### src/rtl/seq_detect_param.sv
// rtl/seq_detect_param.sv - parametrised Moore serial pattern detector with KMP fallback table
module seq_detect_param #(
  parameter int             LEN     = 4,
  parameter logic [LEN-1:0] PATTERN = 4'b1011,
  parameter int             CNT_W   = 8
) (
  input  logic                       clk,
  input  logic                       rst,
  input  logic                       signal,
  input  logic                       en,
  input  logic                       clr,
  input  logic                       overlap,
  output logic                       out,
  output logic [$clog2(LEN+1)-1:0]   state,
  output logic [CNT_W-1:0]           match_cnt
);

  localparam int             SW    = $clog2(LEN + 1);
  localparam int             NS    = 1 << SW;
  localparam logic [SW-1:0]  LEN_S = SW'(LEN);

  // Longest pattern prefix that is a suffix of (first k pattern bits, then b).
  // Evaluated only on constants, so it collapses to a fixed table.
  function automatic logic [SW-1:0] delta(input int k, input logic b);
    int             best;
    int             m;
    logic           ok;
    logic           sb;
    logic [LEN-1:0] sh;
    best = 0;
    for (int j = 1; j <= LEN; j++) begin
      if (j <= k + 1) begin
        ok = 1'b1;
        for (int i = 0; i < LEN; i++) begin
          if (i < j) begin
            m = k + 1 - j + i;
            if (m < k) begin
              sh = PATTERN >> (LEN - 1 - m);
              sb = sh[0];
            end else begin
              sb = b;
            end
            sh = PATTERN >> (LEN - 1 - i);
            if (sb != sh[0]) ok = 1'b0;
          end
        end
        if (ok) best = j;
      end
    end
    return best[SW-1:0];
  endfunction

  logic [SW-1:0] nxt0 [NS];
  logic [SW-1:0] nxt1 [NS];

  // Transition table; encodings above LEN fall back to state 0.
  // Row LEN equals delta(border(LEN), b), i.e. the overlapping continuation.
  for (genvar k = 0; k < NS; k++) begin : g_tbl
    localparam logic [SW-1:0] N0 = (k <= LEN) ? delta(k, 1'b0) : '0;
    localparam logic [SW-1:0] N1 = (k <= LEN) ? delta(k, 1'b1) : '0;
    assign nxt0[k] = N0;
    assign nxt1[k] = N1;
  end

  logic [SW-1:0]    state_q, state_d, nb;
  logic             out_q;
  logic [CNT_W-1:0] cnt_q;

  // Next state: table lookup, restart from 0 after a match when not overlapping.
  always_comb begin
    nb = signal ? nxt1[state_q] : nxt0[state_q];
    if (state_q == LEN_S && !overlap) begin
      nb = signal ? nxt1[0] : nxt0[0];
    end
    state_d = state_q;
    if (clr) begin
      state_d = '0;
    end else if (en) begin
      state_d = nb;
    end
  end

  // State, registered match flag and saturating match counter.
  always_ff @(posedge clk or negedge rst) begin
    if (!rst) begin
      state_q <= '0;
      out_q   <= 1'b0;
      cnt_q   <= '0;
    end else begin
      state_q <= state_d;
      out_q   <= (state_d == LEN_S);
      if (clr) begin
        cnt_q <= '0;
      end else if (en && state_d == LEN_S && cnt_q != '1) begin
        cnt_q <= cnt_q + 1'b1;
      end
    end
  end

  assign out       = out_q;
  assign state     = state_q;
  assign match_cnt = cnt_q;

endmodule

### config.mk
export PLATFORM = ihp-sg13g2
export DESIGN_NAME = seq_detect_param
export DESIGN_NICKNAME = d
export VERILOG_FILES = /design/src/rtl/seq_detect_param.sv
export SDC_FILE = /design/constraint.sdc
export NUM_CORES = 1
export LEC_CHECK = 0
export BUFFER_PORTS_ARGS = -buffer_cell sg13g2_buf_2
export CAP_MARGIN = 20
export CORE_AREA = 22 22 85 88
export CTS_CLUSTER_SIZE = 5
export DETAILED_ROUTE_END_ITERATION = 7
export DIE_AREA = 0 0 107 110
export SLEW_MARGIN = 20
export SYNTH_ARGS = -nofsm -noshare
export SYNTH_HDL_FRONTEND = slang
export SYNTH_SLANG_ARGS = --single-unit
export TNS_END_PERCENT = 100
### constraint.sdc
create_clock -name clk -period 3.32 [get_ports clk]
set_clock_uncertainty 0.1 [all_clocks]
set_input_delay 0.166 -clock clk [delete_from_list [all_inputs] [get_ports clk]]
set_output_delay 0.166 -clock clk [all_outputs]
set_load 0.05 [all_outputs]
Word-level counts from Yosys, hierarchy flattened:

Memory sizes are Yosys's and may differ from the RTL's.
Index checks and enable logic that the tools add are counted.

* add/sub/neg operators: 1
* multiply operators: 0
* divide/modulo/power cells: 0
* $lt $le $gt $ge: 1
* equal/unequal tests: 3
* shift-type cells: 0
* muxes and demuxes: 11
* bitwise gates (word level): 1
* reductions and logical operators: 5

Operators with widths (number)
* 3-bit 2-to-1 mux: 8
* 8-bit 2-to-1 mux: 2
* 8-bit by 1-bit adder with 8-bit output (second input constant): 1
* 8-bit inequality test (second input constant): 1
* 3-bit equality test (second input constant): 2
* 4-bit >= comparator (second input constant): 1
* 3-bit inverter with 4-bit output: 1
* 1-bit logical AND: 3
* 2-bit nonzero test: 1
* 1-bit zero test: 1
* 1-bit 2-to-1 mux: 1

* register bits after elaboration: 12
* latch bits: 0
* memory bits (writable): 0
* ROM bits: 48
* input port bits: 6
* output and inout port bits: 12
* word-level logic and storage cells: 27
* memories: 2

Memories
* (no name shown): depth 8, bits a word 3, rd ports 1, clocked after memory_dff 0, write ports 0, line 71 `nb = signal ? nxt1[state_q] : nxt0[state_q];`
* (no name shown): depth 8, bits a word 3, rd ports 1, clocked after memory_dff 0, write ports 0, line 71

Logic depth before layout (Yosys ltp):

Gate-level depths: netlist (run 1).

* depth after elaboration: 13
* gate-level depth with buffers: 5
* mapped depth without buffers: 4

Least setup slack after synthesis (run 1):

OpenSTA, ideal clock, no wires.

* path kind: register -> register
* start: register state_q[1] (netlist: state[1])
* end: register cnt_q[6] (netlist: match_cnt[6])
* library setup time: 0.117 ns
* arrival time: 1.074 ns
* required time: 3.103 ns
* path slack: 2.029 ns
* stages on the path, launching flop included: 5
* buffers on the path: 0
* period minus slack after synthesis: 1.291 ns
* path through: dfrbpq_1 > nand3b_1 > nor4_2 > mux2_1 > and2_1

* cells in the longest elaborated chain, start to end: 12
* elaborated cells on any way between the ends: 17
* those cells by class: eq/ne (2); mux (8); bitwise (1); reduce/logical (4); memory (2)

Ends and longest elaborated chain
* start, declared: line 65 `logic [SW-1:0] state_q, state_d, nb;`
* start signal, assigned: line 90 `state_q <= state_d;`
* 3-bit inverter with 4-bit output (not written as such): line 71
* memory read 8 x 3 bit
* 3-bit 2-to-1 mux (not written as such) (2 in series): line 71
* 3-bit 2-to-1 mux: line 71
* 3-bit 2-to-1 mux: line 72 `if (state_q == LEN_S && !overlap) begin`
* 3-bit 2-to-1 mux (*): line 78 `end else if (en) begin`
* 3-bit 2-to-1 mux (*): line 76 `if (clr) begin`
* 3-bit equality test (*): line 94 `end else if (en && state_d == LEN_S && cnt_q != '1) begin`
* 1-bit logical AND (*) (2 in series): line 94
* 2-bit nonzero test (no line) (*)
* end signal, assigned: line 95 `cnt_q <= cnt_q + 1'b1;`
* end, declared: line 67 `logic [CNT_W-1:0] cnt_q;`

Mark *: on every way between the ends. The rest lies on a longest branch, timed or not. The select of a mux whose other input is x is not followed.
A chain may end at the register's enable or synchronous reset.

Worst setup path in the final report (run 1):

* start: register state_q[2] (netlist: state[2])
* end: register cnt_q[6] (netlist: match_cnt[6])

Same word-level chain as after synthesis.

==> reports/results.ini, run 1 <==
[critical_path]
path_delay_family = simple AND/OR/NAND/NOR gates
cp_num_buf_inv = 0
startpoint_type = flip-flop
reg2reg_slack_ps = 2110
slowest_delay_ps = 280
crit_path_top_delay_cell = nand3b_1
arrival_ps = 1170
crit_type = flip-flop to flip-flop
crit_chain = nand3b_1 > nor4_2 > mux2_1 > and2_1
required_ps = 3280
worstSetupEndpointType = flip-flop
cp_max_fo = 7

[cells_and_area]
antenna_cells = 0
final_cells = 93
syn_to_final_growth_pct = 15.4
fin_nets = 101
drive_gt1_frac = 0.247
post-route-cell-area_sq_mm = 0.00134
nFillCells = 281

[clocking]
path_clk_slew_ps = 60
cts_max_level = 1
clk_latency_ps = 160
cts_tree = done
cts_buffers = 3
cts.sinks = 12
cts_resized = 0
ctsHoldBuffers = 0
cts_root_buf = buf_2
clk_path_buf_depth = 2
cts_setup_buffers = 0

[sta]
slew_headroom = 0.891
fin_tns_setup_ps = 0
drv_slew = 0
fmax_mhz = 823
drv_fanout = 0
final_hold_viol_count = 0
fin_crit_ps = 1210
rsz0062_at_grt = false
setup_viol = 0
tightest_slew_ps = 273
period_share = 0.366

[drt]
routed_wl_mm = 2.27
ant_nets = 0
avgRoutedWirePerCell_microns = 24.4
drc = 0
first_iter_violations = 30
vias = 569
dr.pass1.iters = 4
routed_via_density = 6.12

[grt]
grt_pass1_wl_mm = 3.49
grt.total_usage = 0.0281
grt_max_degree = 9
overflow = 0
grt_pass1_vias = 582
antenna_found_initial = 0

[pwr]
vdd_drop_max_mv = 0.464
p_leak_nw = 170
powerDensity_mw_per_mm2 = 189

[logic_synthesis]
synth_comb_area_leader = simple AND/OR/NAND/NOR gates
synth-seq-cells = 12
yosys.area_share.simple = 0.324
yosysSeqAreaShare = 0.505
syn_area_sq_mm = 0.00116
syn_nets = 79
synth_warnings = 1
netlist-cell-type-count = 24
syn_avg_cell_area_sq_um = 16.0
synth_mux_area_frac = 0.0156
synthCells = 73
synth-xor-area-share = 0
synth_compound_area_frac = 0.123

[floorplanning]
design.die.area_sq_mm = 0.0118
start_util = 0.288
core_area_sq_mm = 0.00404
tapCellCount = 0
row_count = 17
ioPinCount = 18
die_w_microns = 107
die_h_microns = 110

[worst_hold_path]
hold_path.class = input pin to flip-flop

[place]
placed_area_sq_mm = 0.00132
io_buffers = 17
place_congestion = 0.473
placedCellCount = 90
dp_hpwl_mm = 1.79

[run_status]
outcome = finished clean

[flow_run]
maxCapViolCount = 0

## report_power, final
part           internal, mW  switching (mW)  total [mW]
Clock                0.0181          0.0276      0.0458
Combinational       0.00407         0.00856      0.0126
Sequential            0.195        0.000861       0.196
Total                 0.217          0.0370       0.254
## cell type report
cell class | instances | area [sq um] | area share
sequential | 12 | 588 | 0.437
multi-input combinational | 55 | 539 | 0.401
timing repair buffer | 19 | 169 | 0.126
clock buffer | 3 | 27.2 | 0.0202
inverter | 4 | 21.8 | 0.0162
## registers in the layout, indices dropped and copies added (netlist names)
register and cells:
match_cnt 8, out 1, state 3
## metal layers
| metal | routed length (microns) | GRT usage | share of wire | vias to the layer above |
|---|---|---|---|---|
| Metal5 | 0 | 0 | 0 | - |
| Metal4 | 59 | 0 | 0.026 | 0 |
| Metal3 | 1020 | 0.0452 | 0.45 | 12 |
| Metal2 | 1190 | 0.0699 | 0.52 | 248 |
| Metal1 | - | - | - | 309 |
## path summary, 6_finish.rpt
check                        startpoint            to  cells past startpoint
max                            state[2]  match_cnt[6]                      4
min reg2reg                match_cnt[7]  match_cnt[7]                      2
max reg2reg                    state[2]  match_cnt[6]                      4
min in group asynchronous           rst  match_cnt[3]                      1
max in group asynchronous           rst      state[2]                      2
min                                 clr      state[0]                      2
## cell families after synthesis
kind of cell    Yosys count
flops                    12
buf+inv                   6
simple gates             39
compound gates           15
mux                       1
## cell usage after synthesis
| cell | instances | area (sq um) |
|---|---|---|
| buf_1 | 1 | 7.26 |
| mux2_1 | 1 | 18.1 |
| and4_1 | 1 | 14.5 |
| a221oi_1 | 1 | 14.5 |
| a21oi_1 | 8 | 72.6 |
| and3_1 | 1 | 12.7 |
| nand3b_1 | 2 | 25.4 |
| nor4_2 | 1 | 21.8 |
| nand2b_1 | 5 | 45.4 |
| o21ai_1 | 5 | 45.4 |
| nand4_1 | 1 | 10.9 |
| nor2b_1 | 1 | 9.07 |
| or2_1 | 1 | 9.07 |
| and2_1 | 1 | 9.07 |
| nand2_1 | 5 | 36.3 |
| nor2_1 | 6 | 43.5 |
| a22oi_1 | 1 | 10.8 |
| nand3_1 | 3 | 27.2 |
| inv_1 | 4 | 21.8 |
| nor3_2 | 1 | 16.3 |
| nor3_1 | 9 | 81.6 |
| buf_2 | 1 | 9.07 |
| or3_2 | 1 | 14.5 |
| dfrbpq_1 | 12 | 588 |
## layout by cell type (no fill, tap or decap)
cell type,netlist,layout
buf_2,1,20
a221oi_1,1,1
and2_1,1,1
nor4_2,1,1
nand2b_1,5,5
a22oi_1,1,1
nor2_1,6,6
or3_2,1,1
or2_1,1,1
and4_1,1,1
mux2_1,1,1
nand2_1,5,5
o21ai_1,5,5
a21oi_1,8,8
nand4_1,1,1
nor3_1,9,9
dfrbpq_1,12,12
inv_1,4,4
and3_1,1,1
nand3_1,3,3
buf_1,1,2
nor3_2,1,1
nor2b_1,1,1
nand3b_1,2,2
## per-stage QoR
stage	worst slack, ps	hold WS [ps]	power (mW)	utilization
2_1_floorplan	2030	163	0.206	-
3_3_place_gp	2170	207	0.212	0.326
3_5_place_dp	2110	204	0.212	0.326
4_1_cts	2090	37.7	0.257	0.333
5_1_grt	2020	38.4	0.261	0.333
6_report	2110	47.3	0.254	0.333
## worst reg2reg max path, stage delays in order (launching register included)
cell and delay, ps:
dfrbpq_1 240, nand3b_1 280, nor4_2 230, mux2_1 200, and2_1 70
Power figures use the tool's default switching activity.
==> run 2, diff against run 1 <==
==> constraint.sdc (replaced) <==
create_clock -name clk -period 1.1 [get_ports clk]
set_clock_uncertainty 0.1 [all_clocks]
set_input_delay 0.055 -clock clk [delete_from_list [all_inputs] [get_ports clk]]
set_output_delay 0.055 -clock clk [all_outputs]
set_load 0.05 [all_outputs]
==> reports/results.ini, run 2 (synthesis gave the netlist of run 1 again) <==
[run_status]
outcome = finished clean

[cells_and_area]
syn_to_final_growth_pct = 28.2
register_area_sq_um = 601
final_cells = 105
mostFrequentLayoutCells = buf_2, buf_1, nor3_1, a21oi_1, dfrbpq_2
fin_nets = 112
final_common_cell = buf_2
multi_input_area_sq_um = 552
nFillCells = 274
largest_reg_flops = 8
antenna_cells = 0
fin_util = 0.370
drive_gt1_frac = 0.333

[drt]
vias = 613
dr_wl_metal3_microns = 891
avgRoutedWirePerCell_microns = 22.2
ant_nets = 0
routed_wl_mm = 2.34
routed_via_density = 5.84
drc = 0
dr.pass1.iters = 4
wl_metal2_mm = 1.40
first_iter_violations = 46
route.metal4.wl_microns = 47

[floorplanning]
core_area_sq_mm = 0.00404
ioPinCount = 18
die_w_microns = 107
start_util = 0.288
tapCellCount = 0
die_h_microns = 110
row_count = 17
design.die.area_sq_mm = 0.0118

[sta]
rsz0062_at_grt = false
final_hold_viol_count = 0
tightest_slew_ps = 216
fmax_mhz = 952
slew_headroom = 0.914
setup_viol = 0
drv_fanout = 0
drv_slew = 0
fin_crit_ps = 1050
period_share = 0.955

[place]
placedCellCount = 94
place_congestion = 0.453
io_buffers = 17
dp_hpwl_mm = 1.82

[critical_path]
startpoint_type = flip-flop
cp_max_fo = 5
reg2reg_slack_ps = 50
required_ps = 1050
crit_type = flip-flop to flip-flop
worstSetupEndpointType = flip-flop
arrival_ps = 1000

[clocking]
cts.sinks = 12
cts_max_level = 1
path_clk_slew_ps = 70
cts_root_buf = buf_2
cts_buffers = 3
clk_latency_ps = 160
cts_tree = done
clk_path_buf_depth = 2

[pwr]
vdd_drop_max_mv = 3.37
power_uw = 790
powerDensity_mw_per_mm2 = 529
p_leak_nw = 163

[grt]
grt_max_degree = 9
grt_pass1_vias = 563
antenna_found_initial = 0
grt.total_usage = 0.0286
grt_pass1_wl_mm = 3.66
overflow = 0

[worst_hold_path]
hold_path.class = input pin to flip-flop

[flow_run]
maxCapViolCount = 0

## run 2: cell count changes in the layout (fill, tap and decap cells not counted)
cell	previous run	this run
dlygate4sd3_1	0	3
dfrbpq_2	0	7
dfrbpq_1	12	5
nor3_1	9	8
or2_1	1	0
nand2_1	5	4
nand2_2	0	1
buf_1	2	9
buf_2	20	21
or2_2	0	1
buf_4	0	1
nor3_2	1	2
## run 2: final timing paths
| kind | cells after the start | start | end |
|---|---|---|---|
| setup / recovery | 6 | state[2] | out |
| hold / removal | 3 | en | state[0] |
| setup reg to reg | 6 | state[2] | out |
| hold reg to reg | 2 | match_cnt[1] | match_cnt[1] |
| max in group asynchronous | 3 | rst | state[0] |
| min in group asynchronous | 2 | rst | match_cnt[1] |
## run 2: what timing repair did
item	CTS	global route
hold endpoints to repair	8	0
cloned	0	0
setup buffers	3	1
hold buffers	3	0
endpoints found under the setup margin	2	4
pin swaps	0	2
resized for setup	0	1
## run 2: worst max-delay path, cell delays in order, from the launching register on
cell and delay, ps:
dfrbpq_2 200, nand3b_1 80, buf_4 110, buf_1 80
o21ai_1 50, a221oi_1 170, and3_1 160
## run 2: where the power goes
| part | switching (mW) | internal [mW] |
|---|---|---|
| Sequential | 0.00116 | 0.590 |
| Clock | 0.0854 | 0.0647 |
| Combinational | 0.0289 | 0.0200 |
## run 2: cell type report
class | count | share of cell area
inverter | 4 | 0.0146
sequential | 12 | 0.402
multi-input combinational | 55 | 0.369
timing repair buffer | 30 | 0.191
clock buffer | 4 | 0.0231
## run 2: layer usage
layer | part of all wire | global-route usage
Metal4 | 0.020 | 0
Metal5 | 0 | 0
Metal3 | 0.38 | 0.0379
Metal2 | 0.60 | 0.0813
## run 2: metrics by stage
step | hold WS (ps) | cell area [sq um] | setup slack (ps) | setup TNS, ps
CTS | 11.9 | 1480 | 23.4 | 0
detailed placement | 132 | 1370 | 14.7 | 0
global placement | 134 | 1370 | 36.9 | 0
global route | 20.4 | 1490 | 3.14 | 0
finish | 31.4 | 1490 | 49.3 | 0
floorplan | 52.0 | 1190 | -48.8 | -131
==> run 3, diff against run 2 <==
--- a/config.mk
+++ b/config.mk
@@ -11,6 +11,7 @@
 export CTS_CLUSTER_SIZE = 5
 export DETAILED_ROUTE_END_ITERATION = 7
 export DIE_AREA = 0 0 107 110
+export SETUP_SLACK_MARGIN = 0.5
 export SLEW_MARGIN = 20
 export SYNTH_ARGS = -nofsm -noshare
 export SYNTH_HDL_FRONTEND = slang
==> reports/results.ini, run 3 (synthesis gave the netlist of run 1 again) <==
[clocking]
clk_latency_ps = 170
cts_root_buf = buf_2
path_clk_slew_ps = 70
cts_buffers = 3
clk_path_buf_depth = 2
cts_tree = done
cts_max_level = 1
cts.sinks = 12

[drt]
vias = 704
dr_wl_metal3_microns = 972
dr.pass1.iters = 4
ant_nets = 0
route.metal4.wl_microns = 139
avgRoutedWirePerCell_microns = 23.1
first_iter_violations = 38
routed_wl_mm = 2.75
drc = 0
routed_via_density = 5.92
wl_metal2_mm = 1.64

[sta]
drv_slew = 0
setup_slack_ps = 63.7
rsz0062_at_grt = true
setup_viol = 0
final_hold_viol_count = 10
hold_ws_ps = -31.0
tightest_slew_ps = 236
period_share = 0.942
slew_headroom = 0.906
fmax_mhz = 965
fin_crit_ps = 1040
fin_tns_setup_ps = 0
drv_fanout = 0

[critical_path]
cp-endpoint = state[1]
worstSetupEndpointType = flip-flop
crit_path_top_delay_cell = dfrbpq_2
cp_num_cells = 7
r2r_end = state[1]
arrival_ps = 1000
reg2reg_slack_ps = 60
cp_num_buf_inv = 3
cp_max_fo = 6
path_delay_family = buffers and inverters
crit-reg2reg-launch = state[2]
crit_chain = nand3b_1 > buf_4 > buf_1 > o21ai_1 > a221oi_1 > buf_1 > nor2_2
cpMostUsedCell = buf_1
required_ps = 1070
r2r_cells = 7
crit_type = flip-flop to flip-flop
crit_start = state[2]
startpoint_type = flip-flop
slowest_delay_ps = 200

[worst_hold_path]
hold_path.class = input pin to flip-flop
hold_depth = 2

[cells_and_area]
mostFrequentLayoutCells = buf_1, buf_2, buf_8
syn_to_final_growth_pct = 74.9
final_common_cell = buf_1
largest_reg_flops = 8
post-route-cell-area_sq_mm = 0.00204
antenna_cells = 0
fin_nets = 126
final_cells = 119
nFillCells = 218
drive_gt1_frac = 0.521
fin_util = 0.504

[floorplanning]
core_area_sq_mm = 0.00404
die_h_microns = 110
tapCellCount = 0
design.die.area_sq_mm = 0.0118
die_w_microns = 107
start_util = 0.288
ioPinCount = 18
row_count = 17

[run_status]
outcome = finished, violations left
violations = negative hold slack

[place]
io_buffers = 17
dp_hpwl_mm = 1.83
place_congestion = 0.453
placedCellCount = 95
dp_slack_ps = 2.68
placed_area_sq_mm = 0.00139

[pwr]
powerDensity_mw_per_mm2 = 401
vdd_drop_max_mv = 2.11
p_leak_nw = 148

[grt]
grt_pass1_wl_mm = 4.29
grt_pass1_vias = 673
grt_max_degree = 9
grt.total_usage = 0.0343
antenna_found_initial = 0
overflow = 0

[flow_run]
maxCapViolCount = 0

-- run 3: area by class of cell --
cell class | count | area (sq um) | share of cell area
repair buffers | 44 | 762 | 0.374
inverters | 4 | 21.8 | 0.0107
clock buffers | 4 | 34.5 | 0.0169
multi-input cells | 55 | 611 | 0.300
flip-flops and latches | 12 | 608 | 0.298
-- run 3: worst min-delay path by stage --
stage,startpoint,endpoint
global placement,clr,state[0]
floorplan,rst,out
detailed placement,clr,state[0]
CTS,clr,match_cnt[7]
finish,clr,match_cnt[7]
global route,clr,state[1]
-- run 3: where the power goes --
part	switching, mW	internal [mW]
Sequential	0.00215	0.590
Combinational	0.0330	0.0325
Clock	0.0949	0.0649
-- run 3: layer usage --
layer	share of wire	up-vias	GRT usage
Metal5	0	-	0
Metal4	0.051	0	0
Metal3	0.35	22	0.0408
Metal2	0.60	318	0.104
Metal1	-	364	-
-- run 3: stage by stage --
step                hold WS [ps]  total power, mW
finish                     -31.0            0.818
global route               -37.9            0.841
CTS                        -49.8            0.822
detailed placement           146            0.646
global placement             144            0.645
floorplan                   52.0            0.623
-- run 3: repair_timing --
item | 4_1_cts | 5_1_grt
endpoints found under the hold margin | 10 | 10
pin swaps | 6 | 9
setup buffers | 15 | 5
endpoints found under the setup margin | 24 | 24
resized for setup | 49 | 12
